`config.mk`:
```
export PLATFORM = asap7
export DESIGN_NAME = gb_oam_dma
export DESIGN_NICKNAME = d
export VERILOG_FILES = /design/src/rtl/gb_oam_pkg.sv /design/src/rtl/gb_oam_dma.sv
export SDC_FILE = /design/constraint.sdc
export NUM_CORES = 1
export LEC_CHECK = 0
export ABC_CLOCK_PERIOD_IN_PS = 307
export CORE_MARGIN = 2
export CORE_UTILIZATION = 30
export CORNER = TC
export CTS_CLUSTER_DIAMETER = 25
export DETAILED_ROUTE_END_ITERATION = 10
export DONT_BUFFER_PORTS = 1
export GPL_TIMING_DRIVEN = 0
export PLACE_DENSITY_LB_ADDON = 0.05
export SETUP_SLACK_MARGIN = 5.0
export SLEW_MARGIN = 20
export SYNTH_ARGS = -nofsm -noshare
export SYNTH_HDL_FRONTEND = slang
export SYNTH_SLANG_ARGS = --single-unit
```
`constraint.sdc`:
```
# times in ps, capacitances in fF
create_clock -name clk_i -period 307 [get_ports clk_i]
set_clock_uncertainty 15 [all_clocks]
set_input_delay 61.4 -clock clk_i [delete_from_list [all_inputs] [get_ports clk_i]]
set_output_delay 61.4 -clock clk_i [all_outputs]
set_load 2 [all_outputs]
```
`src/rtl/gb_oam_pkg.sv`:
```
// Shared types and constants for the Game Boy OAM DMA engine.
// GB_OAM_DMA_ECHO_MAP_EN remaps source pages 0xE0..0xFF onto the WRAM echo at 0xC0..0xDF.
package gb_oam_pkg;

  localparam int unsigned OAM_BYTES = 160;
  localparam logic [15:0] OAM_BASE  = 16'hFE00;

  typedef enum logic [1:0] {
    DMA_IDLE,
    DMA_DELAY,
    DMA_READ,
    DMA_HOLD
  } oam_dma_state_t;

  function automatic logic [7:0] map_src_page(input logic [7:0] page);
`ifdef GB_OAM_DMA_ECHO_MAP_EN
    return (page >= 8'hE0) ? (page - 8'h20) : page;
`else
    return page;
`endif
  endfunction

endpackage

```
`src/rtl/gb_oam_dma.sv`:
```
// OAM DMA engine: copies one source page into OAM through a req/ack read port.
// Optional GB_OAM_DMA_ECHO_MAP_EN (see gb_oam_pkg) remaps echo-RAM source pages.
module gb_oam_dma
  import gb_oam_pkg::*;
#(
  parameter int unsigned OamBytes   = OAM_BYTES,
  parameter int unsigned SlotCycles = 4,
  parameter int unsigned StartDelay = 4
) (
  input  logic        clk_i,
  input  logic        rst_ni,
  input  logic        dma_start_i,
  input  logic [15:0] dma_start_addr_i,
  output logic        rd_req_o,
  output logic [15:0] rd_addr_o,
  input  logic [7:0]  rd_data_i,
  input  logic        rd_ack_i,
  output logic        oam_we_o,
  output logic [7:0]  oam_addr_o,
  output logic [7:0]  oam_wdata_o,
  output logic        dma_active_o,
  output logic        dma_done_o
);

  localparam int unsigned IdxW    = $clog2(OamBytes);
  localparam int unsigned TcntMax = (SlotCycles > StartDelay) ? SlotCycles : StartDelay;
  localparam int unsigned TcntW   = (TcntMax > 2) ? $clog2(TcntMax) : 1;

  localparam logic [IdxW-1:0]  IdxLast   = IdxW'(OamBytes - 1);
  localparam logic [TcntW-1:0] SlotLast  = TcntW'(SlotCycles - 1);
  localparam logic [TcntW-1:0] DelayLast = TcntW'(StartDelay - 1);

  oam_dma_state_t   state_q;
  logic [IdxW-1:0]  idx_q;
  logic [TcntW-1:0] tcnt_q;
  logic [7:0]       page_q;
  logic [7:0]       data_q;
  logic             done_q;

  logic [TcntW-1:0] tcnt_sat;
  logic             unused_addr;

  assign tcnt_sat    = (tcnt_q == SlotLast) ? tcnt_q : tcnt_q + 1'b1;
  assign unused_addr = ^dma_start_addr_i[7:0];

  // A start request always wins, including over a write that is due this cycle.
  always_ff @(posedge clk_i or negedge rst_ni) begin
    if (!rst_ni) begin
      state_q <= DMA_IDLE;
      idx_q   <= '0;
      tcnt_q  <= '0;
      page_q  <= '0;
      data_q  <= '0;
      done_q  <= 1'b0;
    end else begin
      done_q <= 1'b0;
      if (dma_start_i) begin
        page_q  <= map_src_page(dma_start_addr_i[15:8]);
        idx_q   <= '0;
        tcnt_q  <= '0;
        state_q <= DMA_DELAY;
      end else begin
        unique case (state_q)
          DMA_DELAY: begin
            if (tcnt_q == DelayLast) begin
              tcnt_q  <= '0;
              state_q <= DMA_READ;
            end else begin
              tcnt_q <= tcnt_q + 1'b1;
            end
          end
          DMA_READ: begin
            tcnt_q <= tcnt_sat;
            if (rd_ack_i) begin
              data_q  <= rd_data_i;
              state_q <= DMA_HOLD;
            end
          end
          DMA_HOLD: begin
            if (tcnt_q == SlotLast) begin
              tcnt_q <= '0;
              if (idx_q == IdxLast) begin
                idx_q   <= '0;
                done_q  <= 1'b1;
                state_q <= DMA_IDLE;
              end else begin
                idx_q   <= idx_q + 1'b1;
                state_q <= DMA_READ;
              end
            end else begin
              tcnt_q <= tcnt_q + 1'b1;
            end
          end
          default: ;
        endcase
      end
    end
  end

  assign rd_req_o     = (state_q == DMA_READ);
  assign rd_addr_o    = {page_q, 8'(idx_q)};
  assign oam_we_o     = (state_q == DMA_HOLD) && (tcnt_q == SlotLast) && !dma_start_i;
  assign oam_addr_o   = 8'(idx_q);
  assign oam_wdata_o  = data_q;
  assign dma_active_o = (state_q != DMA_IDLE);
  assign dma_done_o   = done_q;

endmodule

```
==> results of run 1 <==
[flip-flops by register name, indices dropped and copies added, names as in the netlist]
register,count
dma_done_o,1
oam_addr_o,8
oam_wdata_o,8
page_q,8
state_q,2
tcnt_q,2
[power groups by stage]
stage | Combinational [mW] | Clock (mW) | Sequential [mW]
CTS | 0.0337 | 0.0682 | 0.0961
detailed placement | 0.0293 | 0 | 0.0987
global route | 0.0370 | 0.0717 | 0.0963
global placement | 0.0291 | 0 | 0.0985
floorplan | 0.0262 | 0 | 0.0980
finish | 0.0344 | 0.0654 | 0.0959
[layer usage]
layer | up-vias | global-route usage [%]
M1 | 524 | -
M2 | 748 | 7.10
M3 | 88 | 6.82
M4 | 34 | 2.93
M5 | 0 | 1.87
M6 | 0 | 0
M7 | - | 0
[logic make-up after synthesis]
group,Yosys count
xor gates and xnor gates,3
DFF,29
and+or+nand+nor,40
buffers and inverters,45
other,1
AOI/OAI and AO/OA,31
[synthesized netlist by cell type, types with 3 or more instances]
cell	count	share of area (%)
NOR2x1	3	1.3
AO21x1	15	6.3
OA21x2	9	4.4
OA211x2	3	1.7
AND3x1	5	2.1
NAND2x1	11	4.6
AND2x2	12	5.1
BUFx2	11	3.9
DFFASRHQNx1	29	53
INVx1	32	6.8
OR4x1	4	2.0
[cell type report]
cell class | count | area, um^2 | area share (%)
buffer | 13 | 1.04 | 4.05
clock buffer | 7 | 0.612 | 2.40
inverter | 32 | 1.40 | 5.48
multi-input combinational | 74 | 7.30 | 28.6
sequential | 29 | 11.0 | 43.0
tap | 60 | 1.75 | 6.85
tie | 29 | 1.27 | 4.97
timing repair buffer | 15 | 1.18 | 4.62
[worst min-delay path by stage]
| stage | slack, ps | from | cells after the start | to |
|---|---|---|---|---|
| after floorplan | 25 | rst_ni | 0 | dma_done_o |
| after global placement | 26 | rst_ni | 0 | oam_wdata_o[3] |
| after detailed placement | 26 | rst_ni | 0 | oam_wdata_o[3] |
| after CTS | 10 | dma_start_addr_i[12] | 2 | page_q[4] |
| after global routing | 8 | dma_start_addr_i[10] | 2 | page_q[2] |
| final | 13 | dma_start_addr_i[12] | 2 | page_q[4] |
[worst max-delay path: stages, from the launching register on]
cell and delay [ps]:
DFFASRHQNx1 80, OR4x1 46, BUFx6f 23, NOR2x2 12
[through the flow]
step / hold slack [ps] / worst slack (ps) / power (mW) / std cells
4_1_cts: 10.3 / 6.27 / 0.198 / 253
6_report: 12.6 / 20.6 / 0.196 / 259
3_5_place_dp: 26.1 / 30.6 / 0.128 / 237
5_1_grt: 7.52 / 8.78 / 0.205 / 259
3_3_place_gp: 26.1 / 30.7 / 0.128 / 237
2_1_floorplan: 25.2 / 43.0 / 0.124 / 177
[what timing repair did]
item | 4_1_cts | 5_1_grt
setup endpoints to repair | 0 | 1
resized for setup | 0 | 1
endpoints found under the hold margin | 37 | 0
hold buffers | 9 | 0
setup buffers | 0 | 6
==> out/metrics.cfg, run 1 <==
[placement]
placed_area_um2=23.7
dp_hpwl_um=363
io_buffers=0
gp_congestion=0.545

[timing]
tightestPinTransition_ps=134
fmax_ghz=3.49
maxSlewViolCount=0
setup_tns_ps=0
hold_viol=0
fin_crit_ps=286
maxSlewHeadroom_pct=58.2
rsz0062_at_grt=no
setup_viol=0
post-route-period-util_pct=93.3

[worst_setup_path]
critical_path_required_ps=231
endpoint_kind=primary output
cp-start-kind=flop
critPathLaunch=state_q[1]
criticalPathCategory=reg -> out
endpoint=oam_we_o
reg2reg_from=state_q[1]
cp_max_fo=6
rrSetupSlack_ps=24
cp_data_arrival_time_ps=210
rr_worst_depth=6
timing.rr.end=oam_addr_o[2]

[drt]
vias=1394
ant_nets=0
m2_length_um=176
wl_m4_um=58
m3WireLength_um=199
drc=0
drt_first_iter_violations=17
routed.top_layer=M5
viasPerCell=5.38
routedWlPerCell_um=1.81
drt_pass1_iterations=2
routed_wl_um=469

[synth]
netlist_area_um2=20.7
async_reset_ff_share_pct=100
yosys.area_share.simple_pct=17.7
ys.flop_type=DFFASRHQNx1
ys_ff_latch=29
synth_compound_area_share_pct=14.8
synth-adder-area-share_pct=0
synth-xor-area-share_pct=2.39
ys_warn_count=1
syn_avg_cell_area_um2=0.139
syn_inst=149
seq_area_frac_synth_pct=53.1
synth_comb_area_leader=simple AND/OR/NAND/NOR gates
synth_cell_type_count=23

[floorplanning]
fp.dieW_um=12.3
num_rows=30
dieArea_um2=152
initial_core_util_pct=31.2
num_io_pins=64
core-area_um2=66.5
dieHeight_um=12.3

[clock_tree]
cts_buffers=5
clock_path_buffers=2
numClockSinks=29
cts-root-buf=BUFx2
clk_pin_slew_ps=26
tritoncts=done
clk_latency_ps=48
htreeDepth=2

[layout]
fin_area_um2=25.5
fillers=361
drive_above_1_share_pct=32.2
most-common-layout-cells=32 x INVx1, 29 x DFFASRHQNx1, 29 x TIEHIx1, 26 x BUFx2, 15 x AO21x1
post-route-util_pct=38.4
num_antenna_cells=0
area_delta_synth_final_pct=23.3
final_common_cell=INVx1
final_nets=227

[power]
p_leak_nw=18.4
p_sw_mw=0.0595
p_comb_share_pct=17.6
p_sw_share_pct=30.4
clkPwrFrac_pct=33.4
p_int_mw=0.136
power_density_nw_per_um2=7660
ir_worst_vdd_v=0.00139
power_frac_seq_pct=49.0

[worst_hold_path]
holdCritPathClass=in -> reg

[grt]
grt_pass1_wl_um=718
grt_pass1_vias=1353
grt_max_degree=30
gr-usage-all-layers_pct=3.78
overflow=0

[status]
status=complete, no violations

[job]
cap_violations=0

(Power assumes the default switching activity.)
==> run 2: changes to the inputs <==
- CTS_CLUSTER_SIZE: default -> 24
- GPL_TIMING_DRIVEN: 0 -> default
==> run 2 against run 1 <==
Setup slack worse by 6.0 ps. First-iteration DRC count grew 12%. Clock power is 4.6% lower. Critical endpoint unchanged. Largest power group unchanged.
==> out/metrics.cfg, run 2 (same netlist as run 1, synthesis figures left out) <==
[status]
status=complete, no violations

[placement]
gp_congestion=0.531
io_buffers=0
dp_hpwl_um=335
placed_area_um2=22.8

[layout]
fin_area_um2=24.2
final_common_cell=INVx1
num_antenna_cells=0
drive_above_1_share_pct=27.0
multi_input_area_um2=7.26
register_area_um2=11.0
area_delta_synth_final_pct=17.0
post-route-util_pct=36.4
fillers=343
most-common-layout-cells=32 x INVx1, 29 x DFFASRHQNx1, 29 x TIEHIx1, 19 x BUFx2, 15 x AO21x1
final_nets=212

[worst_hold_path]
holdCritPathClass=in -> reg
hold_path_depth=2

[worst_setup_path]
cp_max_fo=9
max_stage_delay_ps=73
endpoint_kind=primary output
cp-start-kind=flop
rr_worst_depth=5
critical_path_required_ps=231
criticalPathCategory=reg -> out
critPathSlowestCell=DFFASRHQNx1
crit_chain=OR4x2 -> NOR2x1
cp_data_arrival_time_ps=216

[grt]
grt_pass1_vias=1296
gr-usage-all-layers_pct=3.64
grt_pass1_wl_um=682
overflow=0
grt_max_degree=30

[drt]
drt_first_iter_violations=19
vias=1382
drc=0
ant_nets=0
viasPerCell=5.64
drt_pass1_iterations=2
routed_wl_um=449
routedWlPerCell_um=1.83

[timing]
setup_tns_ps=0
maxSlewHeadroom_pct=57.5
tightestPinTransition_ps=136
hold_viol=0
rsz0062_at_grt=no
fmax_ghz=3.42
setup_viol=0
fin_crit_ps=292
post-route-period-util_pct=95.2
maxSlewViolCount=0

[floorplanning]
dieArea_um2=152
num_rows=30
core-area_um2=66.5
dieHeight_um=12.3
initial_core_util_pct=31.2
fp.dieW_um=12.3
num_io_pins=64

[clock_tree]
cts-root-buf=BUFx2
clk_pin_slew_ps=27
cts_setup_buffers=0
cts_buffers=5
clock_path_buffers=2
clk_latency_ps=49
numClockSinks=29
htreeDepth=2
tritoncts=done

[power]
power_density_nw_per_um2=7900
p_leak_nw=15.6
ir_worst_vdd_v=0.00157

[job]
cap_violations=0

run 2: cell count changes in the layout (fill, tap and decap cells not counted):
| cell | before | now |
|---|---|---|
| OR4x2 | 1 | 2 |
| NOR2x1 | 2 | 3 |
| BUFx3 | 7 | 2 |
| OR4x1 | 4 | 3 |
| BUFx6f | 1 | 0 |
| BUFx2 | 26 | 19 |
| NOR2x2 | 1 | 0 |
| BUFx8 | 1 | 0 |
run 2: metrics by stage:
stage	hold slack (ps)	instances	power [mW]	setup WS [ps]
2_1_floorplan	25.2	177	0.124	43.0
3_3_place_gp	26.1	226	0.127	34.2
3_5_place_dp	26.1	226	0.127	32.1
4_1_cts	0.513	244	0.194	12.7
5_1_grt	1.59	245	0.200	6.05
6_report	5.66	245	0.192	14.6
run 2: final cells by class:
type / instances / area share (%)
Multi-Input combinational cell: 74 / 30.0
Timing Repair Buffer: 13 / 4.03
Inverter: 32 / 5.78
Sequential cell: 29 / 45.4
Tie cell: 29 / 5.23
Clock buffer: 8 / 2.41
Tap cell: 60 / 7.22
run 2: worst paths after layout:
kind	startpoint	slack (ps)	endpoint
setup reg to reg	state_q[0]	32	oam_wdata_o[1]
setup / recovery	tcnt_q[0]	15	oam_we_o
hold / removal	dma_start_i	6	oam_addr_o[7]
min in group asynchronous	rst_ni	15	state_q[0]
max in group asynchronous	rst_ni	233	page_q[4]
hold reg to reg	oam_wdata_o[7]	55	oam_wdata_o[7]
run 2: per-layer routing:
| layer | track usage [%] | part of all wire, % | wire length, um |
|---|---|---|---|
| M4 | 2.75 | 14 | 62 |
| M3 | 6.70 | 45 | 203 |
| M5 | 1.46 | 4.9 | 22 |
| M7 | 0 | 0 | 0 |
| M2 | 7.05 | 36 | 160 |
| M6 | 0 | 0 | 0 |
run 2: worst max-delay path: cells and delay by family (launching register included):
kind | cells | cell delay, ps
flops | 1 | 73
simple gates | 2 | 92
run 2: timing repair:
item                       4_1_cts  5_1_grt
gates resized for setup          1        0
hold buffers                    10        1
hold endpoints to repair        39        1
setup endpoints to repair        1        0
run 2: power by group:
group / total [mW] / switching (mW) / internal, mW
logic: 0.0337 / 0.0196 / 0.0142
registers: 0.0954 / 0.00446 / 0.0909
clock network: 0.0624 / 0.0364 / 0.0261
total: 0.192 / 0.0604 / 0.131
==> run 3: changes to the inputs <==
- ABC_AREA: default -> 1
==> run 3 against run 2 <==
Register-to-register slack improved by 27 ps. Maximum frequency increased by 3.4%. Final cell count increased by 9.0%. Wire length increased by 3.6%. Worst hold slack got worse by 1.1 ps. Core utilization increased by 1.2 points. Synthesized cell count increased by 5.4%. Via count increased by 5.0%. Critical path type unchanged.
==> out/metrics.cfg, run 3 <==
[drt]
drt_first_iter_violations=16
drc=0
viasPerCell=5.43
vias=1451
drt_pass1_iterations=3
routed_wl_um=465
routedWlPerCell_um=1.74
ant_nets=0

[timing]
hold_viol=0
maxSlewViolCount=0
fmax_ghz=3.54
rsz0062_at_grt=no
setup_viol=0
maxSlewHeadroom_pct=60.3
setup_ws_ps=24.3
fin_hold_ws_ps=4.55
setup_tns_ps=0
post-route-period-util_pct=92.1
fin_crit_ps=283
tightestPinTransition_ps=127

[layout]
post-route-util_pct=37.7
instances_no_fill=267
num_antenna_cells=0
area_delta_synth_final_pct=20.7
final_nets=232
drive_above_1_share_pct=30.2
most-common-layout-cells=29 x DFFASRHQNx1, 29 x TIEHIx1, 27 x BUFx2, 26 x INVx1, 20 x NOR2x1

[synth]
ys_warn_count=1
synth_cell_type_count=25
syn_avg_cell_area_um2=0.142
synth_area_leaders=DFFASRHQNx1 49%, NOR2x1 7.8%, AO21x1 6.7%, OA21x2 6.0%, INVx1 5.1%
yosysTopAreaCell=DFFASRHQNx1
netlist_area_um2=22.3
ys.flop_type=DFFASRHQNx1
seq_area_frac_synth_pct=49.3
yosysTopAreaCellShare_pct=49.3
synth_most_common_cell=DFFASRHQNx1
async_reset_ff_share_pct=100
synth.top_cells.by_count=29 x DFFASRHQNx1, 26 x INVx1, 20 x NOR2x1
syn_inst=157
ys_ff_latch=29

[clock_tree]
numClockSinks=29
htreeDepth=2
clock_path_buffers=2
cts-root-buf=BUFx2
tritoncts=done
clk_pin_slew_ps=29
cts_buffers=5
clk_latency_ps=51

[worst_setup_path]
crit_chain=NOR2x1 -> AND3x2
cp-start-kind=flop
max_stage_delay_ps=74
cp_data_arrival_time_ps=206
critical_path_required_ps=231
endpoint_kind=primary output
cp_top_family=simple AND/OR/NAND/NOR gates
criticalPathCategory=reg -> out
cp_max_fo=7
crit_buf_inv=0
critPathSlowestCell=DFFASRHQNx1

[power]
p_sw_mw=0.113
clkPwrFrac_pct=26.3
p_leak_nw=17.0
ir_worst_vdd_v=0.00229
p_int_mw=0.216
p_sw_share_pct=34.4
power_frac_seq_pct=44.1
p_comb_share_pct=29.6
power_density_nw_per_um2=12200

[floorplanning]
dieArea_um2=159
num_rows=31
fp.dieW_um=12.6
num_io_pins=64
dieHeight_um=12.6
initial_core_util_pct=31.2
core-area_um2=71.4

[grt]
overflow=0
grt_pass1_wl_um=748
grt_max_degree=30
grt_pass1_vias=1429
gr-usage-all-layers_pct=3.63

[status]
status=complete, no violations

[worst_hold_path]
holdCritPathClass=in -> reg

[placement]
io_buffers=0
place_ws_ps=60.0
dp_cells=235
gp_congestion=0.551
dp_hpwl_um=359

[job]
cap_violations=0

==> run 3: changes by cell type after synthesis, moves of 3 or more <==
cell     delta
OA21x2      +4
INVx2       +3
INVx1       -6
NAND2x2     +3
AND3x1      -3
NOR2x1     +17
OR4x1       -4
AND2x2      -9
AOI21x1     +3
==> run 3: worst paths after layout <==
path,start,to,cells after the start,slack (ps)
max,tcnt_q[0],oam_we_o,2,24
min,dma_start_i,tcnt_q[0],2,5
max reg2reg,oam_addr_o[0],state_q[1],5,59
min reg2reg,oam_wdata_o[4],oam_wdata_o[4],2,54
max in group asynchronous,rst_ni,oam_wdata_o[7],1,235
min in group asynchronous,rst_ni,page_q[4],1,12
==> run 3: power by group through the flow <==
stage / Sequential, mW / Clock [mW] / Combinational, mW
6_report: 0.145 / 0.0867 / 0.0974
3_3_place_gp: 0.151 / 0 / 0.0865
3_5_place_dp: 0.151 / 0 / 0.0870
5_1_grt: 0.148 / 0.0915 / 0.105
4_1_cts: 0.148 / 0.0885 / 0.0952
2_1_floorplan: 0.149 / 0 / 0.0821
==> run 3: through the flow <==
| step | instance area [um^2] | total power, mW |
|---|---|---|
| floorplan | 23.5 | 0.231 |
| global placement | 24.2 | 0.237 |
| detailed placement | 24.2 | 0.238 |
| CTS | 26.7 | 0.332 |
| global route | 26.9 | 0.344 |
| finish | 26.9 | 0.329 |
==> run 3: timing repair <==
| item | 4_1_cts | 5_1_grt |
|---|---|---|
| setup buffers | 0 | 2 |
| endpoints found under the setup margin | 0 | 1 |
| hold buffers | 22 | 0 |
| resized for setup | 0 | 1 |
| endpoints found under the hold margin | 45 | 0 |
==> run 3: cell families after synthesis <==
kind of cell              after synthesis  synth area share, %
DFF                                    29                 49.3
and+or+nand+nor                        44                 20.5
AOI/OAI and AO/OA                      39                 17.5
other                                   1                0.196
buffers and inverters                  42                 11.1
xor gates and xnor gates                2                 1.44
==> run 3: worst register-to-register path: stages, from the launching register on <==
cell and delay [ps]:
DFFASRHQNx1 85, NOR2x2 33, NAND3x1 31, NOR2x1 21, AOI21x1 22, OA21x2 26
==> run 3: cell type report <==
type	instances	area, um^2
clock buffers	7	0.773
clock inverters	1	0.0875
fillers	384	44.5
inverters	30	1.40
multi-input cells	85	8.79
flip-flops and latches	29	11.0
well taps	62	1.81
tie cells	29	1.27
repair buffers	24	1.78
==> run 3: layer usage <==
layer / GRT usage (%) / vias to the layer above / share of wire (%) / routed length, um
M7: 0 / - / 0 / 0
M6: 0 / 0 / 0 / 0
M5: 1.38 / 0 / 4.5 / 21
M4: 2.26 / 39 / 9.9 / 46
M3: 6.80 / 75 / 46 / 215
M2: 7.41 / 793 / 39 / 181
M1: - / 544 / - / -
